[src/rtl/core_oam_dma.sv]
// Sprite DMA controller sitting between the 6502 core bus and the system bus.
// In IDLE the core bus passes straight through. A core write to the trigger
// address freezes the core through its ready input and copies one 256-byte
// page to the OAM data port, one read plus one write per byte. An optional
// alignment cycle makes every read land on an even bus cycle, which gives
// the 513/514-cycle stall the original console shows.
//
// Handshake: O_cpu_ready is a plain level towards the core. While it is 0 the
// core holds its bus outputs and O_active marks that the DMA owns the bus.
// Both are registered and change only at the end of a bus cycle, which is
// the falling edge of I_phy2 as seen in the I_clock domain. An asynchronous
// reset clears them at once.
module core_oam_dma #(
    parameter logic [15:0] P_TRIGGER_ADDR = 16'h4014,
    parameter logic [15:0] P_OAM_ADDR     = 16'h2004
) (
    input  logic        I_clock,
    input  logic        I_reset,
    input  logic        I_phy2,
    input  logic [15:0] I_cpu_addr,
    input  logic [7:0]  I_cpu_wr_data,
    input  logic        I_cpu_rdwr,
    output logic        O_cpu_ready,
    output logic [7:0]  O_cpu_rd_data,
    output logic [15:0] O_addr,
    output logic [7:0]  O_wr_data,
    output logic        O_rdwr,
    input  logic [7:0]  I_rd_data,
    output logic        O_active
);

    typedef enum logic [2:0] {
        ST_IDLE  = 3'd0,
        ST_HALT  = 3'd1,
        ST_ALIGN = 3'd2,
        ST_READ  = 3'd3,
        ST_WRITE = 3'd4
    } state_t;

    state_t      state;
    logic [7:0]  page;
    logic [7:0]  idx;
    logic [7:0]  data;
    logic        last_phy2;
    logic        parity;
    logic        cyc_end;
    logic        trigger_hit;

    // A bus cycle ends on the falling edge of phase 2.
    assign cyc_end = last_phy2 & ~I_phy2;

    // A core write to the trigger address; reads and other addresses do nothing.
    assign trigger_hit = (I_cpu_rdwr == 1'b0) && (I_cpu_addr == P_TRIGGER_ADDR);

    // Read data always flows straight back to the core.
    assign O_cpu_rd_data = I_rd_data;

    // Phase-2 edge detector and bus-cycle parity. Parity 0 marks an even cycle.
    always_ff @(posedge I_clock or negedge I_reset) begin
        if (!I_reset) begin
            last_phy2 <= 1'b0;
            parity    <= 1'b0;
        end else begin
            last_phy2 <= I_phy2;
            if (cyc_end) begin
                parity <= ~parity;
            end
        end
    end

    // Transfer sequencer; every state change happens at the end of a bus cycle.
    always_ff @(posedge I_clock or negedge I_reset) begin
        if (!I_reset) begin
            state       <= ST_IDLE;
            page        <= 8'h00;
            idx         <= 8'h00;
            data        <= 8'h00;
            O_cpu_ready <= 1'b1;
            O_active    <= 1'b0;
        end else if (cyc_end) begin
            case (state)
                ST_IDLE: begin
                    if (trigger_hit) begin
                        page        <= I_cpu_wr_data;
                        idx         <= 8'h00;
                        state       <= ST_HALT;
                        O_cpu_ready <= 1'b0;
                        O_active    <= 1'b1;
                    end
                end
                ST_HALT: begin
                    // Even HALT means the next cycle is odd: burn one more so
                    // every READ starts on an even cycle.
                    if (parity == 1'b0) begin
                        state <= ST_ALIGN;
                    end else begin
                        state <= ST_READ;
                    end
                end
                ST_ALIGN: begin
                    state <= ST_READ;
                end
                ST_READ: begin
                    data  <= I_rd_data;
                    state <= ST_WRITE;
                end
                ST_WRITE: begin
                    idx <= idx + 8'd1;
                    if (idx == 8'hFF) begin
                        state       <= ST_IDLE;
                        O_cpu_ready <= 1'b1;
                        O_active    <= 1'b0;
                    end else begin
                        state <= ST_READ;
                    end
                end
                default: begin
                    state       <= ST_IDLE;
                    O_cpu_ready <= 1'b1;
                    O_active    <= 1'b0;
                end
            endcase
        end
    end

    // Bus ownership: the core in IDLE, dummy reads of the frozen core address
    // in HALT/ALIGN, then alternating source reads and OAM writes.
    always_comb begin
        O_addr    = I_cpu_addr;
        O_wr_data = I_cpu_wr_data;
        O_rdwr    = I_cpu_rdwr;
        case (state)
            ST_IDLE: begin
                O_addr    = I_cpu_addr;
                O_wr_data = I_cpu_wr_data;
                O_rdwr    = I_cpu_rdwr;
            end
            ST_HALT, ST_ALIGN: begin
                O_addr    = I_cpu_addr;
                O_wr_data = I_cpu_wr_data;
                O_rdwr    = 1'b1;
            end
            ST_READ: begin
                O_addr    = {page, idx};
                O_wr_data = data;
                O_rdwr    = 1'b1;
            end
            ST_WRITE: begin
                O_addr    = P_OAM_ADDR;
                O_wr_data = data;
                O_rdwr    = 1'b0;
            end
            default: begin
                O_addr    = I_cpu_addr;
                O_wr_data = I_cpu_wr_data;
                O_rdwr    = I_cpu_rdwr;
            end
        endcase
    end

endmodule

[config.mk]
export PLATFORM = ihp-sg13g2
export DESIGN_NAME = core_oam_dma
export DESIGN_NICKNAME = d
export VERILOG_FILES = /design/src/rtl/core_oam_dma.sv
export SDC_FILE = /design/constraint.sdc
export NUM_CORES = 1
export LEC_CHECK = 0
export BUFFER_PORTS_ARGS = -buffer_cell sg13g2_buf_2
export CORE_MARGIN = 20
export CORE_UTILIZATION = 44
export DETAILED_ROUTE_END_ITERATION = 8
export PLACE_DENSITY = 0.75
export SYNTH_ARGS = -nofsm -noshare
export SYNTH_HDL_FRONTEND = slang
export SYNTH_SLANG_ARGS = --single-unit
[constraint.sdc]
create_clock -name I_clock -period 0.95 [get_ports I_clock]
set_input_delay 0.095 -clock I_clock [delete_from_list [all_inputs] [get_ports I_clock]]
set_output_delay 0.095 -clock I_clock [all_outputs]
set_load 0.005 [all_outputs]
==> results of run 1 <==
-- registers in the layout (all words and copies together) (netlist names) --
register and cells:
data 8, O_active 1, parity 1, last_phy2 1, O_cpu_ready 1, page 8
state 3, idx 8
-- synthesized netlist by cell type --
cell,instances
a21oi_1,2
nand3_1,7
or3_1,1
a21oi_2,2
nor4_2,1
inv_1,34
and2_1,4
nor2b_1,4
nor4_1,5
nor3_2,1
xnor2_1,1
nand4_1,2
a221oi_1,1
buf_4,3
nand2_1,3
a22oi_1,20
nand3b_1,1
nor2_1,7
buf_2,1
o21ai_1,18
dfrbpq_1,31
nor2_2,1
or2_1,1
nor3_1,8
mux2_1,24
buf_1,12
nand2b_1,1
a21o_1,2
nand2_2,1
-- worst max-delay path, stage by stage (launching register included) --
cell,delay [ps]
dfrbpq_2,200
nor2_2,40
buf_2,80
a21oi_2,160
buf_2,150
mux2_1,160
buf_2,80
-- power groups by stage --
| stage | combinational [mW] | clock (mW) | sequential (mW) |
|---|---|---|---|
| 2_1_floorplan | 1.25 | 0 | 2.39 |
| 3_3_place_gp | 2.17 | 0 | 2.40 |
| 3_5_place_dp | 2.22 | 0 | 2.40 |
| 4_1_cts | 2.36 | 0.680 | 2.40 |
| 5_1_grt | 2.62 | 0.731 | 2.44 |
| 6_report | 2.40 | 0.665 | 2.41 |
-- layout make-up --
type                            instances  area (µm²)
Inverter                               34         185
Multi-Input combinational cell        118        1410
Fill cell                             336        2230
Sequential cell                        31        1520
Clock buffer                            9         131
Timing Repair Buffer                  131        1260
Clock inverter                          1        5.44
-- through the flow --
step | area (µm²) | setup WS (ps) | setup TNS (ps) | utilization, % | hold slack, ps
floorplan | 3230 | -6.74 | -86.9 | - | 127
global placement | 4160 | -152 | -2070 | 61.7 | 199
detailed placement | 4160 | -194 | -2730 | 61.7 | 202
CTS | 4410 | -237 | -4910 | 65.4 | 55.0
global route | 4510 | -308 | -8360 | 66.9 | 44.6
finish | 4510 | -237 | -5130 | 66.9 | 66.6
-- what timing repair did --
item                                    4_1_cts  5_1_grt
setup buffers                                 4        2
endpoints found under the hold margin         1        0
pin swaps                                    15        1
hold buffers                                  1        0
endpoints found under the setup margin       36       48
resized for setup                            13       10
-- kinds of logic after synthesis --
kind of cell / after synthesis / synth area share, %
DFF: 31 / 47.1
muxes: 24 / 13.5
xor gates and xnor gates: 1 / 0.451
buffers and inverters: 50 / 10.1
AOI/OAI and AO/OA: 45 / 14.5
and+or+nand+nor: 48 / 14.3
-- layer usage --
layer	global-route usage (%)	up-vias	share of wire, %
Metal5	0	-	0
Metal3	11.0	61	42
Metal1	-	959	-
Metal4	0.328	0	5.2
Metal2	18.3	808	53
-- path summary, 6_finish.rpt --
check	startpoint	to	slack, ps	depth (start not counted)
hold reg to reg	parity	parity	310	2
min in group asynchronous	I_reset	page[5]	110	1
setup reg to reg	state[0]	page[1]	-70	8
setup / recovery	state[0]	O_wr_data[5]	-240	6
max in group asynchronous	I_reset	idx[1]	610	2
hold / removal	I_cpu_wr_data[5]	page[5]	70	2
==> results_dict.tcl, run 1 <==
set metrics [dict create \
    dieWidth_um 126 \
    syn_area_per_cell_um2 16.2 \
    vias 1828 \
    hold_path.class "input port to register" \
    startpoint_type "register" \
    gp_congestion 0.570 \
    worstPathMaxFanout 5 \
    cts_buffers 9 \
    yosys_register_bits 31 \
    coreArea_um2 6740 \
    nets 361 \
    ys_warn_count 1 \
    clkSinkCount 31 \
    worst-slew-pin-transition_ps 249 \
    grt_pass1_wl_um 12000 \
    synth_area_leader_cell "dfrbpq_1" \
    clkTransAtPathRegs_ps 40 \
    power_density_nw_per_um2 1210 \
    fmax_mhz 843 \
    cp.required_ps 850 \
    taps 0 \
    drt_iter0_drc 92 \
    final.setup.worst_slack_ps -237 \
    antenna_found_initial 0 \
    comb_power_share_pct 43.8 \
    yosys.area.top_type_share_pct 47.1 \
    dpl.hpwl_um 6570 \
    p_clk_share_pct 12.2 \
    initial_core_util_pct 47.8 \
    grt_usage_pct 7.17 \
    ys_seq_area_share_pct 47.1 \
    slew-limit-headroom_pct 90.1 \
    finClkSkew_ps 9.35 \
    finalPower_mw 5.47 \
    cts_buffer_depth 2 \
    tritoncts "built" \
    finalSetupViolCount 39 \
    cts_root_buf "buf_4" \
    antennaDiodeCount 0 \
    outcome "finished with violations" \
    drive_gt1_share_pct 34.9 \
    postSynthCellCount 199 \
    io_buffers 70 \
    ir_worst_vdd_v 0.0160 \
    drc_errors 0 \
    swShare_pct 29.4 \
    p_seq_share_pct 44.0 \
    violations "setup timing" \
    die_area_um2 15800 \
    ant_nets 0 \
    fin_crit_sh_pct 125 \
    rows 21 \
    io_pins 71 \
    p_leak_nw 172 \
    netlist_area_um2 3220 \
    wl_metal4_um 425 \
    hold_violations 0 \
    final_common_cell "buf_2" \
    instances_no_fill 324 \
    criticalPathCategory "register to primary output" \
    avgRoutedWirePerCell_um 25.1 \
    rsz0062_at_grt "yes" \
    via_per_inst 5.64 \
    crit_arrival_ps 1090 \
    most-common-layout-cells "buf_2 (82), buf_1 (39), inv_1 (35)" \
    syn2layout_area_growth_pct 40.0 \
    wl_metal2_um 4290 \
    slew_violations 0 \
    synthTopCellsByArea "dfrbpq_1 (47%), mux2_1 (14%), a22oi_1 (6.7%)" \
    worstSkewPairLatency_ps 230 \
    die_y_um 126 \
    p_sw_mw 1.61 \
    synth_cell_types 29 \
    grt-ovfl-total 0 \
    cts.htree.levels 3 \
    grt_max_degree 9 \
    period_needed_ps 1190 \
    syn_nets 235 \
    dp.cells 307 \
    crit_path_end_kind "primary output" \
    drv_fanout 0 \
    totalWireLength_um 8130 \
    grt_pass1_vias 1792 \
    internal_power_mw 3.86 \
    drv_cap 0 \
    firstDrtPassIters 4 \
    dr_wl_metal3_um 3420 \
]
No activity file was read; power rests on OpenSTA's default activity.
==> run 2, diff against run 1 <==
--- a/config.mk
+++ b/config.mk
@@ -6,7 +6,6 @@
 export NUM_CORES = 1
 export LEC_CHECK = 0
 export BUFFER_PORTS_ARGS = -buffer_cell sg13g2_buf_2
-export CORE_MARGIN = 20
 export CORE_UTILIZATION = 44
 export DETAILED_ROUTE_END_ITERATION = 8
 export PLACE_DENSITY = 0.75
==> results_dict.tcl, run 2 (synthesis results as in run 1) <==
set metrics [dict create \
    fmax_mhz 839 \
    drc_errors 0 \
    syn2layout_area_growth_pct 49.3 \
    hold_path.class "input port to register" \
    grt-ovfl-total 0 \
    p_leak_nw 184 \
    cts_root_buf "buf_4" \
    taps 0 \
    criticalPathCategory "register to primary output" \
    finalSetupViolCount 53 \
    cts_buffer_depth 2 \
    final_common_cell "buf_2" \
    die_y_um 121 \
    fin_crit_sh_pct 125 \
    ant_nets 0 \
    final.setup.tns_ps -6890 \
    top_regs "data x8, idx x8, page x8" \
    power_density_nw_per_um2 1260 \
    rows 22 \
    firstDrtPassIters 4 \
    dpl.hpwl_um 6450 \
    finalPower_mw 6.04 \
    tritoncts "built" \
    crit_path_end_kind "primary output" \
    nets 374 \
    antenna_found_initial 0 \
    grt_usage_pct 7.77 \
    clkSinkCount 31 \
    whs_ps 72.7 \
    avgRoutedWirePerCell_um 24.5 \
    coreArea_um2 7070 \
    drv_cap 0 \
    totalWireLength_um 8240 \
    worstPathMaxFanout 8 \
    rsz0062_at_grt "yes" \
    io_buffers 70 \
    crit_arrival_ps 1100 \
    vias 1873 \
    final.setup.worst_slack_ps -242 \
    grt_max_degree 9 \
    worst-slew-pin-transition_ps 225 \
    io_pins 71 \
    slew_violations 0 \
    cp.required_ps 850 \
    via_per_inst 5.56 \
    initial_core_util_pct 45.6 \
    instances_no_fill 337 \
    grt_pass1_vias 1949 \
    drive_gt1_share_pct 37.7 \
    fin_util_pct 68.1 \
    timing.rr.end "page[7]" \
    finClkSkew_ps 6.49 \
    violations "setup timing" \
    most-common-layout-cells "buf_2 (80), buf_1 (44), inv_1 (35)" \
    drv_fanout 0 \
    gp_congestion 0.574 \
    cts_buffers 9 \
    cts.htree.levels 3 \
    outcome "finished with violations" \
    rrSetupSlack_ps -90 \
    die_area_um2 14500 \
    r2r_cells 7 \
    worstSkewPairLatency_ps 220 \
    final_area_um2 4810 \
    dp.cells 309 \
    ir_worst_vdd_v 0.00807 \
    startpoint_type "register" \
    crit-reg2reg-launch "state[0]" \
    place_ws_ps -184 \
    dieWidth_um 121 \
    hold_violations 0 \
    hold-path-cell-count 2 \
    grt_pass1_wl_um 12300 \
    period_needed_ps 1190 \
    drt_iter0_drc 89 \
    place_area_um2 4180 \
    antennaDiodeCount 0 \
    clkTransAtPathRegs_ps 40 \
    slew-limit-headroom_pct 91.0 \
    min_to "page[6]" \
    hold_start "I_cpu_wr_data[6]" \
]
[run 2: worst max-delay path by stage]
stage | startpoint | to | slack [ps] | depth (start not counted)
finish | state[0] | O_addr[11] | -240 | 9
global route | state[0] | O_addr[11] | -340 | 9
CTS | state[0] | O_wr_data[5] | -280 | 7
detailed placement | I_cpu_addr[12] | idx[7] | -180 | 7
global placement | I_cpu_addr[12] | idx[7] | -130 | 7
floorplan | state[1] | data[0] | -7 | 4
[run 2: power by group]
group          internal (mW)  total [mW]  switching, mW
Clock                  0.349       0.648          0.299
Combinational           1.70        2.98           1.28
Sequential              2.26        2.42          0.154
Total                   4.31        6.04           1.73
[run 2: cell type report]
type	instances	area (µm²)
fillers	334	2250
flip-flops and latches	31	1520
repair buffers	144	1510
multi-input cells	118	1460
inverters	34	185
clock buffers	9	131
clock inverters	1	5.44
[run 2: per-layer routing]
| metal | up-vias | global-route usage (%) | wire length, µm |
|---|---|---|---|
| Metal5 | - | 0 | 0 |
| Metal4 | 0 | 0.297 | 276 |
| Metal3 | 51 | 11.8 | 3230 |
| Metal2 | 837 | 20.0 | 4740 |
| Metal1 | 985 | - | - |
[run 2: what timing repair did]
action,4_1_cts,5_1_grt
hold buffers,1,0
setup buffers,9,10
hold endpoints to repair,1,0
pin swaps,15,20
resized for setup,16,23
endpoints found under the setup margin,48,53
[run 2: worst max-delay path: stages, from the launching register on]
cell and delay (ps):
dfrbpq_2 210, buf_8 80, nand2_2 50, nor2_2 70, a21oi_2 50, buf_8 100, buf_8 90, a22oi_1 90
inv_1 60, buf_2 80
==> run 3, diff against run 2 <==
--- a/config.mk
+++ b/config.mk
@@ -9,6 +9,7 @@
 export CORE_UTILIZATION = 44
 export DETAILED_ROUTE_END_ITERATION = 8
 export PLACE_DENSITY = 0.75
+export SKIP_CTS_REPAIR_TIMING = 1
 export SYNTH_ARGS = -nofsm -noshare
 export SYNTH_HDL_FRONTEND = slang
 export SYNTH_SLANG_ARGS = --single-unit
==> results_dict.tcl, run 3 (synthesis results as in run 1) <==
set metrics [dict create \
    outcome "finished with violations" \
    violations "setup timing" \
    drc_errors 0 \
    initial_core_util_pct 45.6 \
    io_pins 71 \
    syn2layout_area_growth_pct 42.9 \
    crit_chain "buf_8 > nand2_2 > nor2_2 > a21oi_2 > buf_8 > mux2_1 > buf_2" \
    internal_power_mw 4.02 \
    cts_root_buf "buf_4" \
    critPathLaunch "state[1]" \
    top_regs "data x8, idx x8, page x8" \
    dieWidth_um 121 \
    nFillCells 359 \
    grt_max_degree 9 \
    antenna_found_initial 0 \
    tritoncts "built" \
    final.setup.worst_slack_ps -288 \
    die_y_um 121 \
    power_density_nw_per_um2 1230 \
    finClkSkew_ps 4.76 \
    r2r_cells 7 \
    vias 1834 \
    criticalPathCategory "register to primary output" \
    rsz0062_at_grt "yes" \
    firstDrtPassIters 4 \
    cts.htree.levels 3 \
    grt_usage_pct 7.62 \
    crit_arrival_ps 1140 \
    worst-slew-pin-transition_ps 272 \
    p_leak_nw 189 \
    timing.rr.end "idx[7]" \
    grt-ovfl-total 0 \
    final_common_cell "buf_2" \
    hold_violations 0 \
    swShare_pct 28.8 \
    worstPathMaxFanout 8 \
    most-common-layout-cells "buf_2 (77), buf_1 (45), inv_1 (34)" \
    antennaDiodeCount 0 \
    cp.required_ps 850 \
    via_per_inst 5.61 \
    fin_crit_sh_pct 130 \
    max_stage_delay_ps 200 \
    worstSkewPairLatency_ps 220 \
    ant_nets 0 \
    dpl.hpwl_um 6450 \
    comb_power_share_pct 45.8 \
    drv_cap 0 \
    slew_violations 0 \
    hold_path.class "input port to register" \
    p_seq_share_pct 42.9 \
    coreArea_um2 7070 \
    period_needed_ps 1240 \
    drt_iter0_drc 80 \
    drv_fanout 0 \
    p_clk_share_pct 11.3 \
    final.setup.tns_ps -5930 \
    crit_path_end "O_wr_data[1]" \
    drive_gt1_share_pct 36.1 \
    fmax_mhz 808 \
    io_buffers 70 \
    gp_congestion 0.574 \
    avgRoutedWirePerCell_um 24.3 \
    nets 364 \
    place_ws_ps -184 \
    crit-reg2reg-launch "state[0]" \
    startpoint_type "register" \
    cp_num_cells 7 \
    grt_pass1_wl_um 12000 \
    ir_worst_vdd_v 0.00978 \
    p_sw_mw 1.63 \
    rrSetupSlack_ps -20 \
    cts_buffers 9 \
    finalSetupViolCount 30 \
    clkTransAtPathRegs_ps 40 \
    cts_buffer_depth 2 \
    critPathTopFamily "buffers and inverters" \
    crit_path_end_kind "primary output" \
    taps 0 \
    die_area_um2 14500 \
    cp_num_buf_inv 3 \
    rows 22 \
    clkSinkCount 31 \
    slew-limit-headroom_pct 89.1 \
    grt_pass1_vias 1911 \
    cpMaxStageDelayCell "dfrbpq_2" \
    crit_top_cell "buf_8" \
    totalWireLength_um 7960 \
]
## run 3: cell types whose count changed in the layout (fill, tap and decap cells not counted)
cell / change
nor3_1: +2
inv_1: -1
nor3_2: -2
buf_8: -7
dfrbpq_1: -3
buf_1: +1
inv_2: +1
dfrbpq_2: +3
buf_2: -3
buf_4: -1
## run 3: worst min path at each step
stage | to | start | slack [ps] | cells after the start
floorplan | last_phy2 | I_phy2 | 130 | 0
finish | page[6] | I_cpu_wr_data[6] | 80 | 2
global placement | last_phy2 | I_phy2 | 200 | 1
detailed placement | last_phy2 | I_phy2 | 200 | 1
CTS | last_phy2 | I_phy2 | -20 | 1
global route | page[6] | I_cpu_wr_data[6] | 60 | 2
## run 3: area by class of cell
cell class	instances	area, µm²	share of cell area, %
clock buffer	9	131	2.84
clock inverter	1	5.44	0.118
inverter	34	187	4.06
multi-input combinational	118	1440	31.3
sequential	31	1530	33.2
timing repair buffer	134	1310	28.5
## run 3: power by group through the flow
stage | combinational (mW) | clock [mW] | sequential (mW)
5_1_grt | 2.83 | 0.711 | 2.47
4_1_cts | 2.24 | 0.655 | 2.40
2_1_floorplan | 1.25 | 0 | 2.39
6_report | 2.59 | 0.636 | 2.42
3_3_place_gp | 2.17 | 0 | 2.40
3_5_place_dp | 2.23 | 0 | 2.41
## run 3: worst reg2reg max path, stage by stage (launching register included)
cell	delay (ps)
dfrbpq_2	200
nor2_2	100
buf_1	110
nand2_2	60
buf_8	90
nor4_2	110
o21ai_1	80
a22oi_1	90
## run 3: per-layer routing
layer   global-route usage (%)  wire [µm]  share of wire, %  vias to the layer above
Metal5                       0          0                 0                        -
Metal4                   0.297        391               4.9                        0
Metal3                    11.7       3220                40                       52
Metal2                    19.4       4350                55                      819
Metal1                       -          -                 -                      963
## run 3: through the flow
| stage | instance area [µm²] | power [mW] | std cells | hold slack [ps] | utilization (%) |
|---|---|---|---|---|---|
| finish | 4600 | 5.65 | 327 | 75.6 | 65.2 |
| global route | 4600 | 6.01 | 327 | 60.6 | 65.2 |
| CTS | 4320 | 5.29 | 319 | -23.9 | 61.1 |
| detailed placement | 4180 | 4.64 | 309 | 205 | 59.2 |
| global placement | 4180 | 4.58 | 309 | 202 | 59.2 |
| floorplan | 3230 | 3.64 | 199 | 127 | - |
